--- src/rtl/uart_sample_rx.sv ---
// UART 8N1 receiver and frame decoder: HDR0 HDR1, eight payload bytes (four big-endian samples), XOR checksum.
// Optional macro UART_RX_TIMEOUT_EN abandons a stalled partial frame after 20 idle bit times.
module uart_sample_rx #(
  parameter int unsigned W            = 16,
  parameter int unsigned CLKS_PER_BIT = 12,
  parameter logic [7:0]  HDR0         = 8'hCA,
  parameter logic [7:0]  HDR1         = 8'hFE
) (
  input  logic                clk,
  input  logic                rst,
  input  logic                rx_i,
  output logic signed [W-1:0] out0,
  output logic signed [W-1:0] out1,
  output logic signed [W-1:0] out2,
  output logic signed [W-1:0] out3,
  output logic                valid,
  output logic                frame_err
);

  localparam int unsigned CW = $clog2(CLKS_PER_BIT + 1);
  localparam int unsigned NB = 8;
  localparam logic [CW-1:0] HALF_LOAD = CW'(CLKS_PER_BIT / 2 - 1);
  localparam logic [CW-1:0] FULL_LOAD = CW'(CLKS_PER_BIT - 1);

  typedef enum logic [2:0] {B_IDLE, B_START, B_DATA, B_STOP, B_BREAK} bit_state_t;
  typedef enum logic [1:0] {F_SYNC0, F_SYNC1, F_PAYLOAD, F_CHECK} frame_state_t;

  logic rx_meta, rxs;

  bit_state_t    bit_state, bit_state_n;
  logic [CW-1:0] cnt, cnt_n;
  logic [2:0]    idx, idx_n;
  logic [7:0]    shreg, shreg_n;
  logic          byte_stb, byte_stb_n;
  logic          fault, fault_n;
  logic          cnt_done_c;

  frame_state_t       frame_state, frame_state_n;
  logic [2:0]         k, k_n;
  logic [7:0]         chk, chk_n;
  logic [NB-1:0][7:0] stg, stg_n;
  logic [W-1:0]       out0_n, out1_n, out2_n, out3_n;
  logic               valid_n, frame_err_n;
  logic               timeout_c;

  // Two-flop synchronizer; idle-high line resets to 1.
  always_ff @(posedge clk) begin
    if (rst) begin
      rx_meta <= 1'b1;
      rxs     <= 1'b1;
    end else begin
      rx_meta <= rx_i;
      rxs     <= rx_meta;
    end
  end

  assign cnt_done_c = (cnt == '0);

  // Bit FSM: mid-bit sampling of start, eight data bits and stop.
  always_comb begin
    bit_state_n = bit_state;
    cnt_n       = cnt;
    idx_n       = idx;
    shreg_n     = shreg;
    byte_stb_n  = 1'b0;
    fault_n     = 1'b0;
    unique case (bit_state)
      B_IDLE: begin
        if (!rxs) begin
          cnt_n       = HALF_LOAD;
          bit_state_n = B_START;
        end
      end
      B_START: begin
        if (cnt_done_c) begin
          if (!rxs) begin
            bit_state_n = B_DATA;
            cnt_n       = FULL_LOAD;
            idx_n       = '0;
          end else begin
            bit_state_n = B_IDLE;
          end
        end else begin
          cnt_n = cnt - CW'(1);
        end
      end
      B_DATA: begin
        if (cnt_done_c) begin
          shreg_n = {rxs, shreg[7:1]};
          cnt_n   = FULL_LOAD;
          if (idx == 3'd7) bit_state_n = B_STOP;
          else             idx_n       = idx + 3'd1;
        end else begin
          cnt_n = cnt - CW'(1);
        end
      end
      B_STOP: begin
        if (cnt_done_c) begin
          if (rxs) begin
            byte_stb_n  = 1'b1;
            bit_state_n = B_IDLE;
          end else begin
            fault_n     = 1'b1;
            bit_state_n = B_BREAK;
          end
        end else begin
          cnt_n = cnt - CW'(1);
        end
      end
      B_BREAK: begin
        if (rxs) bit_state_n = B_IDLE;
      end
      default: bit_state_n = B_IDLE;
    endcase
  end

  always_ff @(posedge clk) begin
    if (rst) begin
      bit_state <= B_IDLE;
      cnt       <= '0;
      idx       <= '0;
      shreg     <= '0;
      byte_stb  <= 1'b0;
      fault     <= 1'b0;
    end else begin
      bit_state <= bit_state_n;
      cnt       <= cnt_n;
      idx       <= idx_n;
      shreg     <= shreg_n;
      byte_stb  <= byte_stb_n;
      fault     <= fault_n;
    end
  end

`ifdef UART_RX_TIMEOUT_EN
  localparam logic [15:0] TO_LIMIT = 16'(20 * CLKS_PER_BIT);
  logic [15:0] idle_cnt;

  // Counts line-idle cycles inside a partially received frame.
  always_ff @(posedge clk) begin
    if (rst || byte_stb || frame_state == F_SYNC0 || timeout_c) idle_cnt <= '0;
    else if (bit_state == B_IDLE)                               idle_cnt <= idle_cnt + 16'd1;
  end

  assign timeout_c = (frame_state != F_SYNC0) && (bit_state == B_IDLE) &&
                     (idle_cnt == TO_LIMIT - 16'd1);
`else
  assign timeout_c = 1'b0;
`endif

  // Frame FSM: header sync, payload staging, checksum compare.
  always_comb begin
    frame_state_n = frame_state;
    k_n           = k;
    chk_n         = chk;
    stg_n         = stg;
    out0_n        = out0;
    out1_n        = out1;
    out2_n        = out2;
    out3_n        = out3;
    valid_n       = 1'b0;
    frame_err_n   = 1'b0;
    if (fault) begin
      frame_err_n   = (frame_state == F_PAYLOAD) || (frame_state == F_CHECK);
      stg_n         = '0;
      frame_state_n = F_SYNC0;
    end else if (byte_stb) begin
      unique case (frame_state)
        F_SYNC0: begin
          if (shreg == HDR0) frame_state_n = F_SYNC1;
        end
        F_SYNC1: begin
          if (shreg == HDR1) begin
            frame_state_n = F_PAYLOAD;
            k_n           = '0;
            chk_n         = '0;
          end else if (shreg != HDR0) begin
            frame_state_n = F_SYNC0;
          end
        end
        F_PAYLOAD: begin
          stg_n[k] = shreg;
          chk_n    = chk ^ shreg;
          k_n      = k + 3'd1;
          if (k == 3'd7) frame_state_n = F_CHECK;
        end
        F_CHECK: begin
          if (shreg == chk) begin
            out0_n  = W'({stg[0], stg[1]});
            out1_n  = W'({stg[2], stg[3]});
            out2_n  = W'({stg[4], stg[5]});
            out3_n  = W'({stg[6], stg[7]});
            valid_n = 1'b1;
          end else begin
            frame_err_n = 1'b1;
          end
          frame_state_n = F_SYNC0;
        end
        default: frame_state_n = F_SYNC0;
      endcase
    end else if (timeout_c) begin
      frame_err_n   = 1'b1;
      stg_n         = '0;
      frame_state_n = F_SYNC0;
    end
  end

  always_ff @(posedge clk) begin
    if (rst) begin
      frame_state <= F_SYNC0;
      k           <= '0;
      chk         <= '0;
      stg         <= '0;
      out0        <= '0;
      out1        <= '0;
      out2        <= '0;
      out3        <= '0;
      valid       <= 1'b0;
      frame_err   <= 1'b0;
    end else begin
      frame_state <= frame_state_n;
      k           <= k_n;
      chk         <= chk_n;
      stg         <= stg_n;
      out0        <= out0_n;
      out1        <= out1_n;
      out2        <= out2_n;
      out3        <= out3_n;
      valid       <= valid_n;
      frame_err   <= frame_err_n;
    end
  end

endmodule
--- config.mk ---
export PLATFORM = asap7
export DESIGN_NAME = uart_sample_rx
export DESIGN_NICKNAME = d
export VERILOG_FILES = /design/src/rtl/uart_sample_rx.sv
export SDC_FILE = /design/constraint.sdc
export NUM_CORES = 1
export LEC_CHECK = 0
export BUFFER_PORTS_ARGS = -buffer_cell BUFx3_ASAP7_75t_R
export CAP_MARGIN = 20
export CORE_MARGIN = 1.5
export CORE_UTILIZATION = 60
export CORNER = TC
export DETAILED_ROUTE_END_ITERATION = 7
export PLACE_DENSITY = 0.94
export SLEW_MARGIN = 20
export SYNTH_ARGS = -nofsm -noshare
export SYNTH_HDL_FRONTEND = slang
export SYNTH_SLANG_ARGS = --single-unit
--- constraint.sdc ---
# times in ps, capacitances in fF
create_clock -name clk -period 330 [get_ports clk]
set_input_delay 33 -clock clk [delete_from_list [all_inputs] [get_ports clk]]
set_output_delay 33 -clock clk [all_outputs]
set_load 2 [all_outputs]
* Word-level counts from Yosys, hierarchy flattened *
Index checks and enable logic that the tools add are counted.

word-level totals
  bits in registers = 165
  input port bits = 3
  output and inout bits = 66
  word-level logic and storage cells = 124

cells by class
  add/sub/neg operators = 3
  magnitude comparators = 2
  eq/ne operators = 27
  multiplexer cells = 42
  bitwise logic cells = 6
  reductions and logical operators = 19

operators by type and width
  kind                 number
  $mux 64              2
  $bwmux 64            1
  $mux 3               12
  $demux 8 s3          1
  $ne 2x2->1 const B   11
  $mux 4               5
  $eq 8x8->1 const B   2
  $mux 8               2
  $pmux 4 s4           1
  $pmux 8 s2           1
  $reduce_and 4->1     4
  $pmux 3 s5           1
  $mux 2               6
  $pmux 3 s2           2
  $eq 3x3->1 const B   3
  $eq 8x8->1           1
  $ne 8x8->1 const B   1
  $pmux 2 s4           1
  $xor 8x8->8          1
  $mux 1               7
  $add 3x1->3 const B  2
  $eq 3x2->1 const B   2
  $ne 3x3->1 const B   2
  $reduce_and 6->1     1
  other kinds (20)     27

* Logic depth before layout (Yosys ltp) *
Gate-level depths: netlist of run 1.

  word-level depth = 7
  gate-level depth with buffers = 8

* Least setup slack after synthesis of run 1 *
OpenSTA, ideal clock, no wires.

  kind = reg-to-reg
  from = reg frame_state[1]
  to = reg stg[10] (netlist name)
  library setup time = 6.8 ps
  arrival = 256.8 ps
  required time = 323.2 ps
  path slack = 66.4 ps
  stages on the path, launching flop included = 8
  buffers on the path = 2
  clock period less this slack = 263.6 ps
  cells stage by stage = DFFHQNx1 NOR2x1 AND3x1 AND3x1 BUFx3 BUFx2 NAND2x1 OA211x2

between the ends
  word-level cells in the longest chain between the ends = 2

ends and longest elaborated chain
  what                        line  RTL
  start: declaration          38    frame_state_t frame_state, frame_state_n;
  start signal: assignment    221   frame_state <= frame_state_n;
  $eq 2x2->1                  168   unique case (frame_state)
  $reduce_and 2->1 (no line)  -
  end signal: assignment      224   stg <= stg_n;
  end: declaration            41    logic [NB-1:0][7:0] stg, stg_n;

No other way between the ends.
A chain may end at the register's enable or synchronous reset.

* Final worst setup path of run 1 *
  from = reg chk[0]
  to = reg out3[1]

between the ends
  word-level cells in the longest chain between the ends = 2

ends and longest elaborated chain
  what                        line  RTL
  start: declaration          40    logic [7:0] chk, chk_n;
  start signal: assignment    223   chk <= chk_n;
  $eq 8x8->1                  188   if (shreg == chk) begin
  $reduce_and 4->1 (no line)  -
  end signal: assignment      228   out3 <= out3_n;
  end: declaration            15    output logic signed [W-1:0] out3,

No other way between the ends.

==> results.yml, run 1 <==
run_status:
  status: "completed"
cells_and_area:
  layout-drive-gt1-share: 0.365
  area_delta_synth_final_pct: 11.0
  diodes: 0
  design_area_um2: 112
  finalNetCount: 814
critical_path:
  max_stage_delay_ps: 68
  crit_type: "reg2reg"
  timing.rr.start: "chk[0]$_SDFFE_PP0P_"
  path_cells: "XNOR2x1 > AND4x1 > AND3x4 > BUFx6f > NAND2x1 > OA211x2"
  critPathLaunchType: "flop"
  rr_endpoint: "out3[1]$_SDFFE_PP0P_"
  endpoint_kind: "flop"
  worstPathRequired_ps: 406
  arrival_ps: 368
  cp_slowest_cell: "DFFHQNx1"
  r2r_slack_ps: 38
  reg2regPathDepth: 6
  cp-endpoint: "out3[1]$_SDFFE_PP0P_"
  crit_start: "chk[0]$_SDFFE_PP0P_"
  crit_fanout: 46
clock_network:
  clock_sinks: 165
  clk_path_buf_depth: 2
  path_clk_slew_ps: 16
  ctsResizeCount: 0
  htree_levels: 4
  cts_tree: "done"
  insertion_delay_ps: 85
  numCtsBuffers: 17
  ctsHoldBuffers: 6
  clockRootBuffer: "BUFx4"
  cts_setup_buffers: 0
synthesis:
  syn_nets: 753
  synthSimpleGateAreaFrac: 0.172
  synth_top_area_cell: "DFFHQNx1"
  syn_area_um2: 101
  ys_top_cells_by_area: "DFFHQNx1 (47%), OA211x2 (17%), NAND2x1 (12%)"
  yosys.cell_types.count: 26
  synth-xor-area-share: 0.0138
  synth_warnings: 1
  synth_fa_ha_area_frac: 0
  synth_comb_area_leader: "compound AO/OA/AOI/OAI gates"
  syn_inst: 750
  ys_seq_area_frac: 0.475
  ys_seq_elements: 165
  synth_compound_area_frac: 0.226
  syn_avg_cell_area_um2: 0.135
  yosys.area.top_type_share: 0.475
detailed_routing:
  routedWlPerCell_um: 1.91
  viasPerCell: 7.22
  totalWireLength_um: 1760
  dr_total_vias: 6623
  ant_nets: 0
  remaining_drc_errors: 0
  dr.pass1.iters: 4
  drtIter0Drc: 198
sta:
  period_needed_ps: 292
  fmax_mhz: 3430
  final_hold_viol_count: 0
  hold-worst-slack_ps: 18.0
  finClkSkew_ps: 5.23
  report.final.slew_viol_count: 0
  slew_headroom: 0.533
  rsz0062_at_grt: "no"
  final.setup.tns_ps: 0
  setup_violations: 0
  tightest_slew_ps: 149
  post-route-period-util: 0.885
place:
  place_area_um2: 106
  gp_congestion: 0.580
  place_hpwl_um: 1180
  io_buffer_count: 68
floorplan:
  die_w_um: 16.0
  num_rows: 47
  die_area_um2: 256
  core_um2: 164
  ioPinCount: 69
  start_util: 0.616
  die_y_um: 16.0
power_and_ir_drop:
  p_per_area_mw_per_mm2: 10400
  p_leak_nw: 123
  vdd_drop_max_mv: 4.00
grt:
  grt_use_total: 0.0850
  grt_pass1_wl_um: 2890
  grt_max_degree: 94
  first_global_vias: 5965
  overflow: 0
flow_run:
  max_cap_violations: 0
worst_hold_path:
  hp-class: "in2reg"
## how the worst min path moves through the flow
stage,from,end,slack [ps],cells past startpoint
final,rst,cnt[0]$_SDFFE_PP0P_,18,5
after global routing,rst,cnt[0]$_SDFFE_PP0P_,15,5
after floorplan,rx_i,rx_meta$_SDFF_PP1_,43,1
after detailed placement,rx_meta$_SDFF_PP1_,rxs$_SDFF_PP1_,48,1
after CTS,rst,cnt[0]$_SDFFE_PP0P_,12,5
after global placement,rx_meta$_SDFF_PP1_,rxs$_SDFF_PP1_,46,1
## report_power, final
group	switching (mW)	internal (mW)	leakage [nW]
combinational	0.0159	0.00774	78.8
sequential	0.00155	0.595	36.1
clock	0.226	0.325	8.25
total	0.244	0.927	123
## worst max-delay path, delay by kind of cell, from the launching register on
family / cells / cell delay (ps)
AOI/OAI and AO/OA: 1 / 39
xor gates and xnor gates: 1 / 30
buffers and inverters: 1 / 30
DFF: 1 / 68
and+or+nand+nor: 3 / 87
## layer usage
layer / part of all wire / track usage / routed length, µm / up-vias
M1: - / - / - / 2595
M2: 0.37 / 0.198 / 647 / 3555
M3: 0.49 / 0.165 / 857 / 418
M4: 0.12 / 0.0283 / 207 / 55
M5: 0.025 / 0.0231 / 43 / 0
M6: 0 / 0 / 0 / 0
M7: 0 / 0 / 0 / -
## cell type report
type / instances / area, µm²
clock buffer: 24 / 5.00
clock inverter: 7 / 0.642
fill: 732 / 52.0
inverter: 121 / 5.31
multi-input combinational: 406 / 41.8
sequential: 165 / 48.1
tap: 94 / 2.74
timing repair buffer: 100 / 8.89
## kinds of logic after synthesis
logic type                after synthesis
xor gates and xnor gates                8
and+or+nand+nor                       195
AOI/OAI and AO/OA                     203
DFF                                   165
buffers and inverters                 179
## stage by stage
stage	instances	utilization	setup slack, ps	power (mW)
final	917	0.684	38.0	1.17
after global routing	917	0.684	40.1	1.19
after CTS	917	0.684	50.5	1.18
after detailed placement	880	0.647	54.0	0.639
after global placement	880	0.647	54.5	0.639
after floorplan	750	-	66.4	0.637
## cells in the mapped netlist
library cell  count
OR3x1             3
OR2x2             1
INVx1           121
AND3x4            1
AND5x1            1
NOR3x1            1
BUFx12f           6
BUFx4f            2
AND2x2           10
AND4x1            8
BUFx2            30
XNOR2x1           8
NAND2x1         144
OAI21x1          11
NOR2x1            8
AOI21x1           5
OA21x2            5
BUFx3            13
AOI211x1          1
AO32x1            4
OA211x2         151
NAND3x1           1
AND3x1           17
AO21x1           26
BUFx6f            7
DFFHQNx1        165
## layout by cell type, fill, tap and decap left out, drive strengths merged
cell type	count
AOI21	5
NAND2	144
BUF	124
INV	128
NAND3	1
AND3	18
AO32	4
AND4	8
AND5	1
NOR3	1
OA211	151
AO21	26
OAI21	11
OR3	3
XNOR2	8
OA21	5
AOI211	1
NOR2	8
DFFHQN	165
OR2	1
AND2	10
## flip-flops by register name (all words and copies together), names as in the netlist, 2 cells and up
| signal | count |
|---|---|
| frame_state | 2 |
| out0 | 16 |
| out2 | 16 |
| k | 3 |
| shreg | 8 |
| stg | 64 |
| idx | 3 |
| out1 | 16 |
| bit_state | 3 |
| chk | 8 |
| out3 | 16 |
| cnt | 4 |
(Power assumes the default switching activity.)
==> run 2: changes to the inputs <==
Settings changed: CELL_PAD_IN_SITES_DETAIL_PLACEMENT set to 1, CELL_PAD_IN_SITES_GLOBAL_PLACEMENT set to 1, CORE_UTILIZATION 60 to 48.
==> results.yml, run 2 (synthesis gave the netlist of run 1 again) <==
critical_path:
  critPathLaunchType: "flop"
  arrival_ps: 392
  rr_endpoint: "out1[6]$_SDFFE_PP0P_"
  crit_fanout: 46
  worstPathRequired_ps: 407
  timing.rr.start: "chk[4]$_SDFFE_PP0P_"
  crit_start: "chk[4]$_SDFFE_PP0P_"
  crit_type: "reg2reg"
  reg2regPathDepth: 6
  endpoint_kind: "flop"
  r2r_slack_ps: 15
grt:
  overflow: 0
  grtUsagem2: 0.180
  m3_usage: 0.182
  grt_use_m4: 0.0225
  globalRoute.busiestLayer: "M3"
  grt_pass1_wl_um: 3300
  grt_max_degree: 47
  first_global_vias: 6494
  grt_use_total: 0.0838
sta:
  final_hold_viol_count: 0
  post-route-period-util: 0.955
  period_needed_ps: 315
  report.final.slew_viol_count: 0
  fmax_mhz: 3170
  setup_violations: 0
  slew_headroom: 0.526
  final.setup.tns_ps: 0
  finClkSkew_ps: 5.38
  rsz0062_at_grt: "no"
  tightest_slew_ps: 152
detailed_routing:
  remaining_drc_errors: 0
  dr.pass1.iters: 4
  dr_total_vias: 6677
  drtIter0Drc: 199
  routedWlPerCell_um: 2.24
  ant_nets: 0
  wl_m2_um: 759
  totalWireLength_um: 2090
  m4_length_um: 175
  wl_m3_um: 1110
  viasPerCell: 7.17
floorplan:
  die_y_um: 17.5
  die_w_um: 17.5
  num_rows: 53
  die_area_um2: 307
  start_util: 0.489
  core_um2: 207
  ioPinCount: 69
place:
  io_buffer_count: 68
  place_hpwl_um: 1420
  gp_congestion: 0.542
cells_and_area:
  layout-drive-gt1-share: 0.366
  multi_input_area_um2: 41.8
  largest_reg_flops: 64
  top_register: "stg"
  diodes: 0
  layout_commonest_cell: "DFFHQNx1"
  regArea_um2: 48.1
  finalNetCount: 816
  fillCellCount: 1386
  area_delta_synth_final_pct: 12.3
  layout_common_cells: "DFFHQNx1 (165), OA211x2 (151), NAND2x1 (144), INVx1 (120), BUFx3 (94)"
power_and_ir_drop:
  vdd_drop_max_mv: 3.30
  p_per_area_mw_per_mm2: 10700
  totalPowerFinal_mw: 1.21
  p_leak_nw: 126
clock_network:
  cts_setup_buffers: 0
  clock_sinks: 165
  insertion_delay_ps: 85
  ctsResizeCount: 0
  clk_path_buf_depth: 2
  clockRootBuffer: "BUFx4"
  cts_tree: "done"
  htree_levels: 4
  ctsHoldBuffers: 3
  numCtsBuffers: 17
  path_clk_slew_ps: 16
worst_hold_path:
  min_path_cells: 4
  min_to: "k[2]$_SDFFE_PP0P_"
  hp-class: "in2reg"
  hp-start: "rst"
run_status:
  status: "completed"
flow_run:
  max_cap_violations: 0
## run 2: cell count changes in the layout (fill, tap and decap cells not counted), sizes merged
cell and change:
BUF +7, INV -5
## run 2: where the power goes
part / switching (mW) / internal, mW
clock: 0.218 / 0.373
sequential: 0.00155 / 0.595
combinational: 0.0165 / 0.00772
## run 2: critical path: stages, from the launching register on
cell and delay (ps):
DFFHQNx1 69, XNOR2x1 31, AND4x1 39, AND3x4 52, BUFx24 40, NAND2x1 15, OA211x2 39
## run 2: per-layer routing
layer | vias up | share of wire
M5 | 4 | 0.023
M3 | 326 | 0.53
M1 | 2603 | -
M7 | - | 0
M4 | 61 | 0.084
M2 | 3683 | 0.36
M6 | 0 | 0.00048
## run 2: worst max path at each step
stage	to	cells past startpoint	slack [ps]
after global placement	out1[6]$_SDFFE_PP0P_	6	37
after detailed placement	out1[6]$_SDFFE_PP0P_	6	32
final	out1[6]$_SDFFE_PP0P_	6	15
after global routing	out1[6]$_SDFFE_PP0P_	6	10
after floorplan	stg[10]$_SDFFE_PP0P_	7	66
after CTS	out1[6]$_SDFFE_PP0P_	6	26
## run 2: area by class of cell
class                           instances  area share
Sequential cell                       165       0.423
Multi-Input combinational cell        406       0.367
Timing Repair Buffer                  102      0.0830
Clock buffer                           29      0.0519
Inverter                              121      0.0466
Tap cell                              106      0.0272
Clock inverter                          2     0.00154
## run 2: per-stage QoR
stage | util | area [µm²] | hold slack [ps] | worst slack [ps] | cells
6_report | 0.550 | 114 | 4.94 | 14.8 | 931
5_1_grt | 0.550 | 114 | 2.93 | 9.98 | 931
4_1_cts | 0.549 | 114 | 1.58 | 25.5 | 930
3_5_place_dp | 0.519 | 107 | 46.9 | 32.1 | 896
2_1_floorplan | - | 101 | 43.1 | 66.4 | 750
3_3_place_gp | 0.519 | 107 | 46.3 | 37.0 | 896
==> run 3: changes to the inputs <==
Settings changed: MAX_ROUTING_LAYER set to M5, REMOVE_ABC_BUFFERS set to 1.
==> results.yml, run 3 (synthesis gave the netlist of run 1 again) <==
place:
  place_area_um2: 107
  gp_congestion: 0.547
  io_buffer_count: 68
  place_hpwl_um: 1280
critical_path:
  max_stage_delay_ps: 67
  cp_slowest_cell: "DFFHQNx1"
  endpoint_kind: "flop"
  crit_family: "simple AND/OR/NAND/NOR gates"
  arrival_ps: 368
  path_cells: "XNOR2x1 > AND4x1 > AND3x4 > BUFx6f > NAND2x1 > OA211x2"
  crit_type: "reg2reg"
  crit_buf_inv: 1
  worstPathRequired_ps: 405
  crit_fanout: 21
  critPathLaunchType: "flop"
cells_and_area:
  area_delta_synth_final_pct: 10.6
  layout-drive-gt1-share: 0.365
  fin_util: 0.541
  multi_input_area_um2: 41.8
  diodes: 0
  regArea_um2: 48.1
  top_register: "stg"
  largest_reg_flops: 64
  layout_common_cells: "DFFHQNx1 (165), OA211x2 (151), NAND2x1 (144), INVx1 (120), BUFx3 (89)"
  layout_commonest_cell: "DFFHQNx1"
  fillCellCount: 1355
  finalNetCount: 816
  design_area_um2: 112
floorplan:
  core_um2: 207
  die_y_um: 17.5
  num_rows: 53
  start_util: 0.489
  die_area_um2: 307
  ioPinCount: 69
  die_w_um: 17.5
grt:
  grt_use_total: 0.100
  grt_max_degree: 94
  overflow: 0
  first_global_vias: 6272
  grt_pass1_wl_um: 3070
sta:
  tightest_slew_ps: 145
  slew_headroom: 0.546
  period_needed_ps: 293
  finClkSkew_ps: 5.47
  rsz0062_at_grt: "no"
  hold-worst-slack_ps: 16.4
  report.final.slew_viol_count: 0
  setup_violations: 0
  final_hold_viol_count: 0
  post-route-period-util: 0.888
  fmax_mhz: 3410
worst_hold_path:
  hp-class: "in2reg"
detailed_routing:
  viasPerCell: 7.01
  routedWlPerCell_um: 2.07
  dr_total_vias: 6514
  drtIter0Drc: 206
  totalWireLength_um: 1920
  ant_nets: 0
  dr.pass1.iters: 6
  remaining_drc_errors: 0
clock_network:
  cts_tree: "done"
  ctsResizeCount: 0
  clockRootBuffer: "BUFx4"
  path_clk_slew_ps: 15
  htree_levels: 4
  clock_sinks: 165
  numCtsBuffers: 17
  clk_path_buf_depth: 2
  insertion_delay_ps: 84
power_and_ir_drop:
  p_per_area_mw_per_mm2: 9710
  vdd_drop_max_mv: 3.43
  p_leak_nw: 122
flow_run:
  max_cap_violations: 0
run_status:
  status: "completed"
[run 3: cell types whose count changed in the layout (fill, tap and decap cells not counted), sizes merged]
| cell | before | now |
|---|---|---|
| BUF | 131 | 128 |
| INV | 123 | 124 |
[run 3: layout make-up]
| class | count | share of cell area |
|---|---|---|
| Timing Repair Buffer | 102 | 0.0825 |
| Sequential cell | 165 | 0.429 |
| Tap cell | 106 | 0.0276 |
| Clock inverter | 3 | 0.00195 |
| Clock buffer | 26 | 0.0386 |
| Multi-Input combinational cell | 406 | 0.373 |
| Inverter | 121 | 0.0474 |
[run 3: metrics by stage]
stage	power [mW]	cells	setup TNS [ps]	worst slack, ps
finish	1.09	929	0	37.1
global route	1.11	929	0	28.1
CTS	1.09	929	0	41.1
detailed placement	0.639	894	0	46.1
global placement	0.639	894	0	50.5
floorplan	0.632	692	-4128	-35.8
[run 3: power by group]
group / switching, mW / internal (mW)
combinational: 0.0162 / 0.00773
clock: 0.206 / 0.261
sequential: 0.00155 / 0.596
[run 3: repair_timing]
| action | CTS | global route |
|---|---|---|
| setup endpoints to repair | 0 | 0 |
| hold buffers | 6 | 0 |
| hold endpoints to repair | 9 | 0 |
| setup buffers | 0 | 0 |
[run 3: worst min-delay path: cells and delay by family]
kind / cells / cell delay, ps
AO/OA/AOI/OAI: 1 / 20
buffers and inverters: 3 / 53
[run 3: path summary, 6_finish.rpt]
check | endpoint | slack [ps] | from | cells after the start
worst max-delay path | out3[2]$_SDFFE_PP0P_ | 37 | chk[5]$_SDFFE_PP0P_ | 6
worst min-delay path | frame_err$_SDFF_PP0_ | 16 | rst | 4
worst max register to register | out3[2]$_SDFFE_PP0P_ | 37 | chk[5]$_SDFFE_PP0P_ | 6
worst min register to register | rxs$_SDFF_PP1_ | 47 | rx_meta$_SDFF_PP1_ | 1
[run 3: routing by layer]
metal | vias to the layer above | global-route usage | routed length [µm]
M1 | 2599 | - | -
M2 | 3570 | 0.167 | 738
M3 | 279 | 0.161 | 978
M4 | 66 | 0.0198 | 141
M5 | 0 | 0.0262 | 60
M6 | 0 | - | 0
M7 | - | - | 0
